### config.mk
export PLATFORM = asap7
export DESIGN_NAME = cpu_interrupt_handler
export DESIGN_NICKNAME = d
export VERILOG_FILES = /design/src/rtl/cpu_irq_pkg.sv /design/src/rtl/cpu_interrupt_handler.sv
export SDC_FILE = /design/constraint.sdc
export NUM_CORES = 1
export LEC_CHECK = 0
export BUFFER_PORTS_ARGS = -buffer_cell BUFx2_ASAP7_75t_R
export CORE_MARGIN = 2.5
export CORE_UTILIZATION = 45
export CORNER = BC
export CTS_BUF_LIST = BUFx2_ASAP7_75t_R BUFx4_ASAP7_75t_R BUFx8_ASAP7_75t_R
export DETAILED_ROUTE_END_ITERATION = 10
export PLACE_DENSITY = 0.78
export SETUP_SLACK_MARGIN = 30.0
export SYNTH_ARGS = -nofsm -noshare
export SYNTH_HDL_FRONTEND = slang
export SYNTH_SLANG_ARGS = --single-unit
### constraint.sdc
# times in ps, capacitances in fF
create_clock -name clk -period 190 [get_ports clk]
set_input_delay 0 -clock clk [delete_from_list [all_inputs] [get_ports clk]]
set_output_delay 0 -clock clk [all_outputs]
set_load 3 [all_outputs]
### src/rtl/cpu_irq_pkg.sv
// Shared definitions for the 6502 interrupt/vector sequencer: vectors, P-bit
// positions, stack page and the FSM/action encodings.
package cpu_irq_pkg;

    localparam logic [15:0] DEF_NMI_VEC = 16'hFFFA;
    localparam logic [15:0] DEF_RST_VEC = 16'hFFFC;
    localparam logic [15:0] DEF_BRK_VEC = 16'hFFFE;

    localparam logic [7:0] STACK_PAGE = 8'h01;

    localparam int P_C = 0;
    localparam int P_Z = 1;
    localparam int P_I = 2;
    localparam int P_D = 3;
    localparam int P_B = 4;
    localparam int P_U = 5;
    localparam int P_V = 6;
    localparam int P_N = 7;

    localparam logic [7:0] MASK_I = 8'(1 << P_I);
    localparam logic [7:0] MASK_B = 8'(1 << P_B);
    localparam logic [7:0] MASK_U = 8'(1 << P_U);

    typedef enum logic [3:0] {
        ST_IDLE,
        ST_PUSH_H,
        ST_PUSH_L,
        ST_PUSH_P,
        ST_PULL_P,
        ST_PULL_L,
        ST_PULL_H,
        ST_VEC_L,
        ST_VEC_H,
        ST_WAIT,
        ST_FINISH
    } irq_state_t;

    typedef enum logic [2:0] {
        ACT_PASS,
        ACT_RST,
        ACT_BRK,
        ACT_RTI,
        ACT_NMI
    } irq_act_t;

    function automatic logic [15:0] stack_addr(input logic [7:0] sp);
        return {STACK_PAGE, sp};
    endfunction

endpackage

### src/rtl/cpu_interrupt_handler.sv
// Runs the 6502 reset/NMI/BRK/RTI bus sequences for the execution FSM and
// returns the resulting PC, P and SP (or the inputs unchanged when idle-passing).
//
// state     | meaning
// IDLE      | waiting for interrupt_start; results held
// PUSH_H    | write PCH to stack
// PUSH_L    | write PCL to stack
// PUSH_P    | write status to stack
// PULL_P    | issue read of P from stack
// PULL_L    | issue read of PCL from stack
// PULL_H    | issue read of PCH from stack
// VEC_L     | issue read of vector low byte
// VEC_H     | issue read of vector high byte
// WAIT      | two-cycle read latency, then capture byte
// FINISH    | publish results, done=1
module cpu_interrupt_handler
    import cpu_irq_pkg::*;
#(
    parameter logic [15:0] NMI_VEC = DEF_NMI_VEC,
    parameter logic [15:0] RST_VEC = DEF_RST_VEC,
    parameter logic [15:0] BRK_VEC = DEF_BRK_VEC
) (
    input  logic        clk,
    input  logic        rst,
    output logic [15:0] interrupt_addr,
    input  logic [7:0]  mem_data_in,
    output logic [7:0]  interrupt_data_out,
    output logic        interrupt_write_en,
    input  logic        is_break,
    input  logic [7:0]  ppu_status,
    input  logic        soft_reset,
    input  logic        is_rti,
    input  logic        interrupt_start,
    output logic        interrupt_done,
    output logic        interrupt_busy,
    input  logic [15:0] pc_next,
    input  logic [7:0]  ie_status,
    input  logic [7:0]  stack_ptr,
    output logic [15:0] interrupt_pc_out,
    output logic [7:0]  interrupt_status_out,
    output logic [7:0]  interrupt_stack_out,
    output logic        interrupt_disable,
    input  logic        halt
);

    irq_state_t state, state_n;
    irq_state_t rd_src, rd_src_n;
    irq_act_t   act, act_n;
    logic       lat, lat_n;
    logic [15:0] pc_r, pc_n;
    logic [7:0]  p_r, p_n;
    logic [7:0]  sp_r, sp_n;
    logic [7:0]  pcl_r, pcl_n;
    logic [7:0]  pch_r, pch_n;
    logic [7:0]  pp_r, pp_n;
    logic        nmi_pending, nmi_pending_n;
    logic        vblank_q;
    logic        rst_pending, rst_pending_n;
    logic        nmi_rise;

    logic [15:0] addr_n;
    logic [7:0]  data_n;
    logic        we_n;
    logic        done_n;
    logic        busy_n;
    logic [15:0] pc_out_n;
    logic [7:0]  status_out_n;
    logic [7:0]  stack_out_n;
    logic [15:0] vec_base;

    logic unused_ppu_bits;
    assign unused_ppu_bits = ^ppu_status[6:0];

    assign nmi_rise = ppu_status[7] & ~vblank_q;
    assign interrupt_disable = interrupt_status_out[P_I];

    always_comb begin
        vec_base = BRK_VEC;
        if (act == ACT_NMI) vec_base = NMI_VEC;
        else if (act == ACT_RST) vec_base = RST_VEC;
    end

    always_comb begin
        state_n       = state;
        rd_src_n      = rd_src;
        act_n         = act;
        lat_n         = lat;
        pc_n          = pc_r;
        p_n           = p_r;
        sp_n          = sp_r;
        pcl_n         = pcl_r;
        pch_n         = pch_r;
        pp_n          = pp_r;
        addr_n        = interrupt_addr;
        data_n        = interrupt_data_out;
        we_n          = 1'b0;
        done_n        = interrupt_done;
        busy_n        = interrupt_busy;
        pc_out_n      = interrupt_pc_out;
        status_out_n  = interrupt_status_out;
        stack_out_n   = interrupt_stack_out;
        nmi_pending_n = nmi_pending | nmi_rise;
        rst_pending_n = rst_pending | soft_reset;

        case (state)
            ST_IDLE: begin
                if (interrupt_start) begin
                    done_n = 1'b0;
                    busy_n = 1'b1;
                    pc_n   = pc_next;
                    p_n    = ie_status;
                    sp_n   = stack_ptr;
                    if (rst_pending) begin
                        act_n         = ACT_RST;
                        rst_pending_n = soft_reset;
                        sp_n          = stack_ptr - 8'd3;
                        state_n       = ST_VEC_L;
                    end else if (is_break) begin
                        act_n   = ACT_BRK;
                        state_n = ST_PUSH_H;
                    end else if (is_rti) begin
                        act_n   = ACT_RTI;
                        state_n = ST_PULL_P;
                    end else if (nmi_pending) begin
                        // a fresh edge on this same cycle stays pending
                        act_n         = ACT_NMI;
                        nmi_pending_n = nmi_rise;
                        state_n       = ST_PUSH_H;
                    end else begin
                        act_n   = ACT_PASS;
                        state_n = ST_FINISH;
                    end
                end
            end
            ST_PUSH_H: begin
                addr_n  = stack_addr(sp_r);
                data_n  = pc_r[15:8];
                we_n    = 1'b1;
                sp_n    = sp_r - 8'd1;
                state_n = ST_PUSH_L;
            end
            ST_PUSH_L: begin
                addr_n  = stack_addr(sp_r);
                data_n  = pc_r[7:0];
                we_n    = 1'b1;
                sp_n    = sp_r - 8'd1;
                state_n = ST_PUSH_P;
            end
            ST_PUSH_P: begin
                addr_n  = stack_addr(sp_r);
                data_n  = (act == ACT_NMI) ? ((p_r & ~MASK_B) | MASK_U) : (p_r | MASK_B | MASK_U);
                we_n    = 1'b1;
                sp_n    = sp_r - 8'd1;
                state_n = ST_VEC_L;
            end
            ST_PULL_P, ST_PULL_L, ST_PULL_H: begin
                sp_n     = sp_r + 8'd1;
                addr_n   = stack_addr(sp_r + 8'd1);
                rd_src_n = state;
                lat_n    = 1'b0;
                state_n  = ST_WAIT;
            end
            ST_VEC_L: begin
                addr_n   = vec_base;
                rd_src_n = state;
                lat_n    = 1'b0;
                state_n  = ST_WAIT;
            end
            ST_VEC_H: begin
                addr_n   = vec_base + 16'd1;
                rd_src_n = state;
                lat_n    = 1'b0;
                state_n  = ST_WAIT;
            end
            ST_WAIT: begin
                if (!lat) begin
                    lat_n = 1'b1;
                end else begin
                    case (rd_src)
                        ST_PULL_P: begin pp_n  = mem_data_in; state_n = ST_PULL_L; end
                        ST_PULL_L: begin pcl_n = mem_data_in; state_n = ST_PULL_H; end
                        ST_PULL_H: begin pch_n = mem_data_in; state_n = ST_FINISH; end
                        ST_VEC_L:  begin pcl_n = mem_data_in; state_n = ST_VEC_H;  end
                        ST_VEC_H:  begin pch_n = mem_data_in; state_n = ST_FINISH; end
                        default:   state_n = ST_FINISH;
                    endcase
                end
            end
            ST_FINISH: begin
                done_n      = 1'b1;
                busy_n      = 1'b0;
                stack_out_n = sp_r;
                state_n     = ST_IDLE;
                case (act)
                    ACT_PASS: begin
                        pc_out_n     = pc_r;
                        status_out_n = p_r;
                    end
                    ACT_RTI: begin
                        pc_out_n     = {pch_r, pcl_r};
                        status_out_n = (pp_r & ~MASK_B) | MASK_U;
                    end
                    default: begin
                        pc_out_n     = {pch_r, pcl_r};
                        status_out_n = p_r | MASK_I;
                    end
                endcase
            end
            default: state_n = ST_IDLE;
        endcase
    end

    always_ff @(posedge clk or negedge rst) begin
        if (!rst) begin
            state                <= ST_IDLE;
            rd_src               <= ST_IDLE;
            act                  <= ACT_PASS;
            lat                  <= 1'b0;
            pc_r                 <= '0;
            p_r                  <= '0;
            sp_r                 <= '0;
            pcl_r                <= '0;
            pch_r                <= '0;
            pp_r                 <= '0;
            nmi_pending          <= 1'b0;
            vblank_q             <= 1'b0;
            rst_pending          <= 1'b0;
            interrupt_addr       <= '0;
            interrupt_data_out   <= '0;
            interrupt_write_en   <= 1'b0;
            interrupt_done       <= 1'b0;
            interrupt_busy       <= 1'b0;
            interrupt_pc_out     <= '0;
            interrupt_status_out <= '0;
            interrupt_stack_out  <= 8'hFF;
        end else if (!halt) begin
            state                <= state_n;
            rd_src               <= rd_src_n;
            act                  <= act_n;
            lat                  <= lat_n;
            pc_r                 <= pc_n;
            p_r                  <= p_n;
            sp_r                 <= sp_n;
            pcl_r                <= pcl_n;
            pch_r                <= pch_n;
            pp_r                 <= pp_n;
            nmi_pending          <= nmi_pending_n;
            vblank_q             <= ppu_status[7];
            rst_pending          <= rst_pending_n;
            interrupt_addr       <= addr_n;
            interrupt_data_out   <= data_n;
            interrupt_write_en   <= we_n;
            interrupt_done       <= done_n;
            interrupt_busy       <= busy_n;
            interrupt_pc_out     <= pc_out_n;
            interrupt_status_out <= status_out_n;
            interrupt_stack_out  <= stack_out_n;
        end
    end

endmodule

==> impl_metrics.py, run 1 <==
metrics = {
    "route": {
        "drtAntennaViolNets": 0,
        "num_vias": 8671,
        "routed_wl_um": 2894,
        "drt-pass1-iter-count": 4,
        "wl_per_cell_um": 2.297,
        "drc": 0,
        "viasPerCell": 6.882,
        "initialDrtViolationCount": 291,
    },
    "pwr": {
        "clkPwrFrac_pct": 14.9,
        "power_density_nw_per_um2": 43130,
        "power_frac_comb_pct": 54.6,
        "p_leak_nw": 78.12,
        "ir_drop_mv": 10.76,
        "p_seq_share_pct": 30.6,
        "switching_power_mw": 2.373,
        "p_sw_share_pct": 39.44,
        "p_int_mw": 3.644,
    },
    "setup_path": {
        "worstSetupEndpointType": "register",
        "crit_slowest_cell": "DFFASRHQNx1",
        "crit_required_ps": 232,
        "cp_num_buf_inv": 2,
        "ff2ff_setup_slack_ps": -4,
        "worstReg2RegEnd": "state[1]",
        "r2r-start": "state[2]",
        "crit_type": "register to register",
        "crit_path_start_kind": "register",
        "path_cells": "BUFx3 > BUFx3 > AND4x2 > AO221x1 > AO221x1 > OA21x2",
        "cpPeakStageDelay_ps": 47,
        "critical_path.top_delay_family": "compound AO/OA/AOI/OAI gates",
        "arrival_ps": 236,
        "r2r_cells": 6,
        "cp_max_fo": 5,
    },
    "cells_and_area": {
        "num-fill-cells": 939,
        "area_delta_synth_final_pct": 42.37,
        "instances_no_fill": 1260,
        "diodes": 0,
        "final-seq-area_um2": 46.25,
        "multi_input_area_um2": 45.71,
        "layout-drive-gt1-share_pct": 50.26,
        "final_util_pct": 66.38,
        "final_common_cell": "BUFx2",
        "most-common-layout-cells": "272 x BUFx2, 122 x DFFASRHQNx1, 122 x TIEHIx1",
        "final_net_count": 1196,
    },
    "floorplan": {
        "die_w_um": 19.76,
        "die_h_um": 19.76,
        "start_util_pct": 46.62,
        "die_area_um2": 390.3,
        "coreArea_um2": 210.2,
        "io_pins": 115,
        "rows": 53,
    },
    "clocking": {
        "cts.clk_slew.worst_paths_ps": 12,
        "clockRootBuffer": "BUFx4",
        "clk_latency_ps": 58,
        "cts_tree": "done",
        "cts_sinks": 122,
        "numCtsBuffers": 17,
        "clock_path_buffers": 2,
        "htreeDepth": 4,
    },
    "timing": {
        "min_period_ps": 193.5,
        "slew-limit-headroom_pct": 60.90,
        "fmax_mhz": 5168,
        "worst_pin_slew_ps": 125.1,
        "worst_slack_ps": -3.512,
        "fin_skew_ps": 3.934,
        "holdWs_ps": 1.780,
        "post-route-period-util_pct": 101.8,
        "finalMaxSlewViolations": 0,
        "grt_setup_unrepaired": "yes",
        "hold_violations": 0,
        "setup_viol_count_final": 23,
    },
    "synthesis": {
        "synth_cells": 687,
        "yosys_warnings": 1,
        "yosysUniqueCellTypes": 43,
        "syn_area_per_cell_um2": 0.1426,
        "syn_area_um2": 97.99,
        "ys_ff_latch": 122,
        "synthArstFlopShare_pct": 100.0,
        "ys_seq_area_share_pct": 47.20,
        "ys.flop_type": "DFFASRHQNx1",
    },
    "worst_hold_path": {
        "hold_class": "primary input to register",
        "hp-start": "stack_ptr[0]",
        "hold_path_end": "sp_r[1]",
        "hold_path_depth": 6,
    },
    "placement": {
        "post-place-ws_ps": -1.841,
        "gp_congestion": 0.5737,
        "dpl.cell_count": 1025,
        "dp_hpwl_um": 1860,
        "io_buffers": 107,
    },
    "outcome": {
        "status": "finished with violations",
        "violations": "negative setup slack",
    },
    "global_route": {
        "overflow": 0,
        "grt_pass1_wl_um": 4318,
        "grt_pass1_vias": 7958,
        "grt_max_degree": 34,
        "track_usage_pct": 8.620,
    },
    "run": {
        "max_cap_violations": 0,
    },
}
-- cell families (layout without fill, tap and decap cells) --
group | Yosys count | count (layout) | share of synthesized area (%)
compound gates | 216 | 217 | 24.03
xor+xnor | 12 | 12 | 1.964
fa+ha+maj | 1 | 1 | 0.1339
simple gates | 184 | 187 | 17.18
other cells | 1 | 122 | 0.04464
flops | 122 | 122 | 47.20
buf+inv | 151 | 493 | 9.448
-- synthesized netlist by cell type, types with 5 or more instances --
cell	count	area share (%)
AND2x2	15	1.3
OR3x1	16	1.4
OA211x2	28	3.3
OAI21x1	10	1.2
BUFx3	7	0.62
AOI211x1	6	1.1
INVx1	100	4.5
AOI21x1	10	1.2
OA21x2	39	4.1
XOR2x2	5	0.82
AO32x1	5	0.60
AO21x2	23	2.4
AND4x1	6	0.62
DFFASRHQNx1	122	47
OA222x2	8	1.4
BUFx2	31	2.3
BUFx6f	9	1.3
NAND2x1	59	5.3
AO21x1	71	6.3
AND3x1	33	2.9
NOR2x1	34	3.0
OR4x1	6	0.62
XNOR2x2	7	1.1
AO221x1	6	0.89
-- per-stage QoR --
step           instance area [µm²]  TNS [ps]  power (mW)
3_3_place_gp                 116.7         0       4.634
6_report                     139.5    -39.49       6.018
4_1_cts                      138.0         0       5.912
5_1_grt                      139.5    -124.6       6.180
2_1_floorplan                105.9    -140.3       4.058
3_5_place_dp                 116.7    -9.551       4.662
-- area by class of cell --
class	instances	area share, %
Clock buffer	21	2.435
Clock inverter	11	0.6166
Inverter	101	3.261
Multi-Input combinational cell	417	32.76
Sequential cell	122	33.15
Tap cell	106	2.215
Tie cell	122	3.825
Timing Repair Buffer	360	21.74
-- power groups by stage --
stage	Clock (mW)	Combinational, mW	Sequential, mW
floorplan	0	2.27	1.79
global placement	0	2.79	1.84
detailed placement	0	2.81	1.85
finish	0.896	3.28	1.84
CTS	0.893	3.19	1.83
global route	0.927	3.40	1.86
-- state kept, by name, indices dropped and copies added (netlist names), 3 cells and up --
register	flops
interrupt_data_out	8
interrupt_status_out	8
interrupt_pc_out	16
pp_r	6
interrupt_addr	10
pcl_r	8
pc_r	16
p_r	8
interrupt_stack_out	8
state	4
rd_src	4
pch_r	8
act	3
sp_r	8
-- worst max path at each step --
stage | startpoint | endpoint | slack [ps] | cells past startpoint
3_3_place_gp | state[2] | pch_r[3] | 0.7 | 5
2_1_floorplan | state[3] | state[1] | -6 | 7
5_1_grt | state[1] | interrupt_addr[6] | -6 | 6
4_1_cts | state[0] | sp_r[0] | 3 | 7
3_5_place_dp | state[2] | pch_r[4] | -2 | 5
6_report | state[2] | state[1] | -4 | 6
-- what timing repair did --
action | in CTS | in global routing
setup endpoints to repair | 117 | 119
setup buffers | 27 | 2
hold buffers | 163 | 1
pin swaps | 44 | 4
hold endpoints to repair | 172 | 1
gates cloned | 5 | 5
resized for setup | 46 | 22
-- worst register-to-register path, stage by stage (launching register included) --
cell,delay (ps)
DFFASRHQNx1,47
BUFx3,19
BUFx3,17
AND4x2,31
AO221x1,27
AO221x1,20
OA21x2,18
-- layer usage --
layer,wire length [µm],vias up,GRT usage (%)
M2,876,4678,18.14
M6,2,0,0
M1,-,3118,-
M4,438,100,3.400
M5,116,2,2.618
M3,1459,773,17.82
M7,0,-,0
(Power assumes the default switching activity.)
==> inputs of run 2 (changes only) <==
Settings changed: PLACE_DENSITY 0.78 to 0.76.
Clock period 190 ps to 220 ps, I/O delays scaled along.
==> impl_metrics.py, run 2 (synthesized netlist as in run 1, its figures left out) <==
metrics = {
    "outcome": {
        "status": "complete, no violations",
    },
    "global_route": {
        "grt_pass1_wl_um": 3980,
        "track_usage_pct": 7.912,
        "grt_pass1_vias": 7519,
        "overflow": 0,
        "grt_max_degree": 45,
    },
    "pwr": {
        "switching_power_mw": 1.990,
        "power_frac_comb_pct": 53.2,
        "p_sw_share_pct": 39.13,
        "power_density_nw_per_um2": 37280,
        "ir_drop_mv": 10.48,
        "p_seq_share_pct": 30.9,
        "clkPwrFrac_pct": 15.8,
        "p_leak_nw": 74.30,
        "p_int_mw": 3.097,
    },
    "cells_and_area": {
        "final_net_count": 1178,
        "instances_no_fill": 1242,
        "final_common_cell": "BUFx2",
        "largestRegisters": "interrupt_pc_out: 16 flops, pc_r: 16 flops, interrupt_addr: 10 flops",
        "most-common-layout-cells": "273 x BUFx2, 122 x DFFASRHQNx1, 122 x TIEHIx1",
        "num-fill-cells": 948,
        "finish.instance_area_um2": 136.5,
        "layout-drive-gt1-share_pct": 48.59,
        "area_delta_synth_final_pct": 39.25,
        "diodes": 0,
    },
    "placement": {
        "post-place-ws_ps": 7.106,
        "dpl.cell_count": 1002,
        "gp_congestion": 0.5736,
        "dp_hpwl_um": 1760,
        "io_buffers": 107,
        "place_area_um2": 113.7,
    },
    "route": {
        "initialDrtViolationCount": 250,
        "drc": 0,
        "num_vias": 8535,
        "wl_per_cell_um": 2.190,
        "drtAntennaViolNets": 0,
        "viasPerCell": 6.872,
        "routed_wl_um": 2720,
        "drt-pass1-iter-count": 4,
    },
    "clocking": {
        "cts_sinks": 122,
        "htreeDepth": 4,
        "cts_tree": "done",
        "cts.clk_slew.worst_paths_ps": 12,
        "clock_path_buffers": 2,
        "clockRootBuffer": "BUFx4",
        "numCtsBuffers": 17,
        "clk_latency_ps": 59,
    },
    "floorplan": {
        "die_w_um": 19.76,
        "start_util_pct": 46.62,
        "rows": 53,
        "die_h_um": 19.76,
        "io_pins": 115,
        "coreArea_um2": 210.2,
        "die_area_um2": 390.3,
    },
    "setup_path": {
        "path_cells": "BUFx3 > AND2x4 > AND2x4 > AND3x4 > BUFx3 > NOR2x2 > AO21x2 > BUFx2",
        "crit_required_ps": 264,
        "cp_num_buf_inv": 3,
        "worstSetupEndpointType": "register",
        "cpPeakStageDelay_ps": 48,
        "crit_type": "register to register",
        "critical_path_depth": 8,
        "ff2ff_setup_slack_ps": 28,
        "arrival_ps": 236,
        "r2r_cells": 8,
        "r2r-start": "state[3]",
        "crit_path_start_kind": "register",
        "cp_max_fo": 6,
        "crit_slowest_cell": "DFFASRHQNx1",
        "critical_path.top_delay_family": "simple AND/OR/NAND/NOR gates",
        "worstReg2RegEnd": "pc_r[8]",
    },
    "timing": {
        "grt_setup_unrepaired": "yes",
        "holdWs_ps": 2.244,
        "worst_slack_ps": 28.45,
        "setup_viol_count_final": 0,
        "hold_violations": 0,
        "fin_skew_ps": 3.563,
        "worst_pin_slew_ps": 81.07,
        "finalMaxSlewViolations": 0,
        "setup_tns_ps": 0,
        "min_period_ps": 191.6,
        "post-route-period-util_pct": 87.07,
        "slew-limit-headroom_pct": 74.67,
        "fmax_mhz": 5220,
    },
    "run": {
        "max_cap_violations": 0,
    },
    "worst_hold_path": {
        "hold_path_depth": 7,
        "hold_path_end": "nmi_pending",
        "hp-start": "ppu_status[7]",
        "hold_class": "primary input to register",
    },
}
[run 2: worst max path at each step]
| stage | end | slack [ps] | startpoint |
|---|---|---|---|
| floorplan | state[1] | 24 | state[3] |
| global placement | pc_r[1] | 9 | state[1] |
| detailed placement | pc_r[1] | 7 | state[1] |
| CTS | interrupt_pc_out[5] | 23 | state[3] |
| global route | pc_r[8] | 25 | state[3] |
| finish | pc_r[8] | 28 | state[3] |
[run 2: layout make-up]
type                            instances  area [µm²]  share of cell area [%]
Timing Repair Buffer                  343       27.60                   20.23
Tie cell                              122       5.336                   3.911
Inverter                              101       4.505                   3.302
Multi-Input combinational cell        416       45.18                   33.11
Clock buffer                           23       3.747                   2.746
Sequential cell                       122       46.25                   33.89
Tap cell                              106       3.091                   2.265
Clock inverter                          9      0.7436                  0.5449
[run 2: tightest hold or removal path: cells and delay by family]
| family | cells | cell delay [ps] |
|---|---|---|
| AOI/OAI and AO/OA | 1 | 6 |
| buffers and inverters | 5 | 60 |
| and+or+nand+nor | 1 | 6 |
[run 2: timing repair]
item | CTS | global route
hold buffers | 165 | 0
gates resized for setup | 22 | 25
setup buffers | 21 | 16
endpoints found under the hold margin | 189 | 0
cloned | 3 | 3
endpoints found under the setup margin | 105 | 96
pin swaps | 4 | 10
[run 2: routing by layer]
metal | vias up | wire, µm | GRT usage (%)
M7 | - | 0 | 0
M6 | 0 | 0 | 0
M5 | 0 | 103 | 2.434
M4 | 92 | 383 | 3.151
M3 | 760 | 1335 | 15.94
M2 | 4603 | 898 | 17.08
M1 | 3080 | - | -
[run 2: metrics by stage]
| stage | power [mW] | utilization, % |
|---|---|---|
| floorplan | 3.453 | - |
| global placement | 3.868 | 54.09 |
| detailed placement | 3.889 | 54.09 |
| CTS | 4.936 | 63.58 |
| global route | 5.233 | 64.92 |
| finish | 5.087 | 64.92 |
[run 2: power by group through the flow]
stage / clock (mW) / combinational (mW) / sequential (mW)
after floorplan: 0 / 1.92 / 1.54
after global placement: 0 / 2.26 / 1.61
after detailed placement: 0 / 2.28 / 1.61
after CTS: 0.806 / 2.57 / 1.57
after global routing: 0.835 / 2.81 / 1.59
final: 0.806 / 2.71 / 1.57
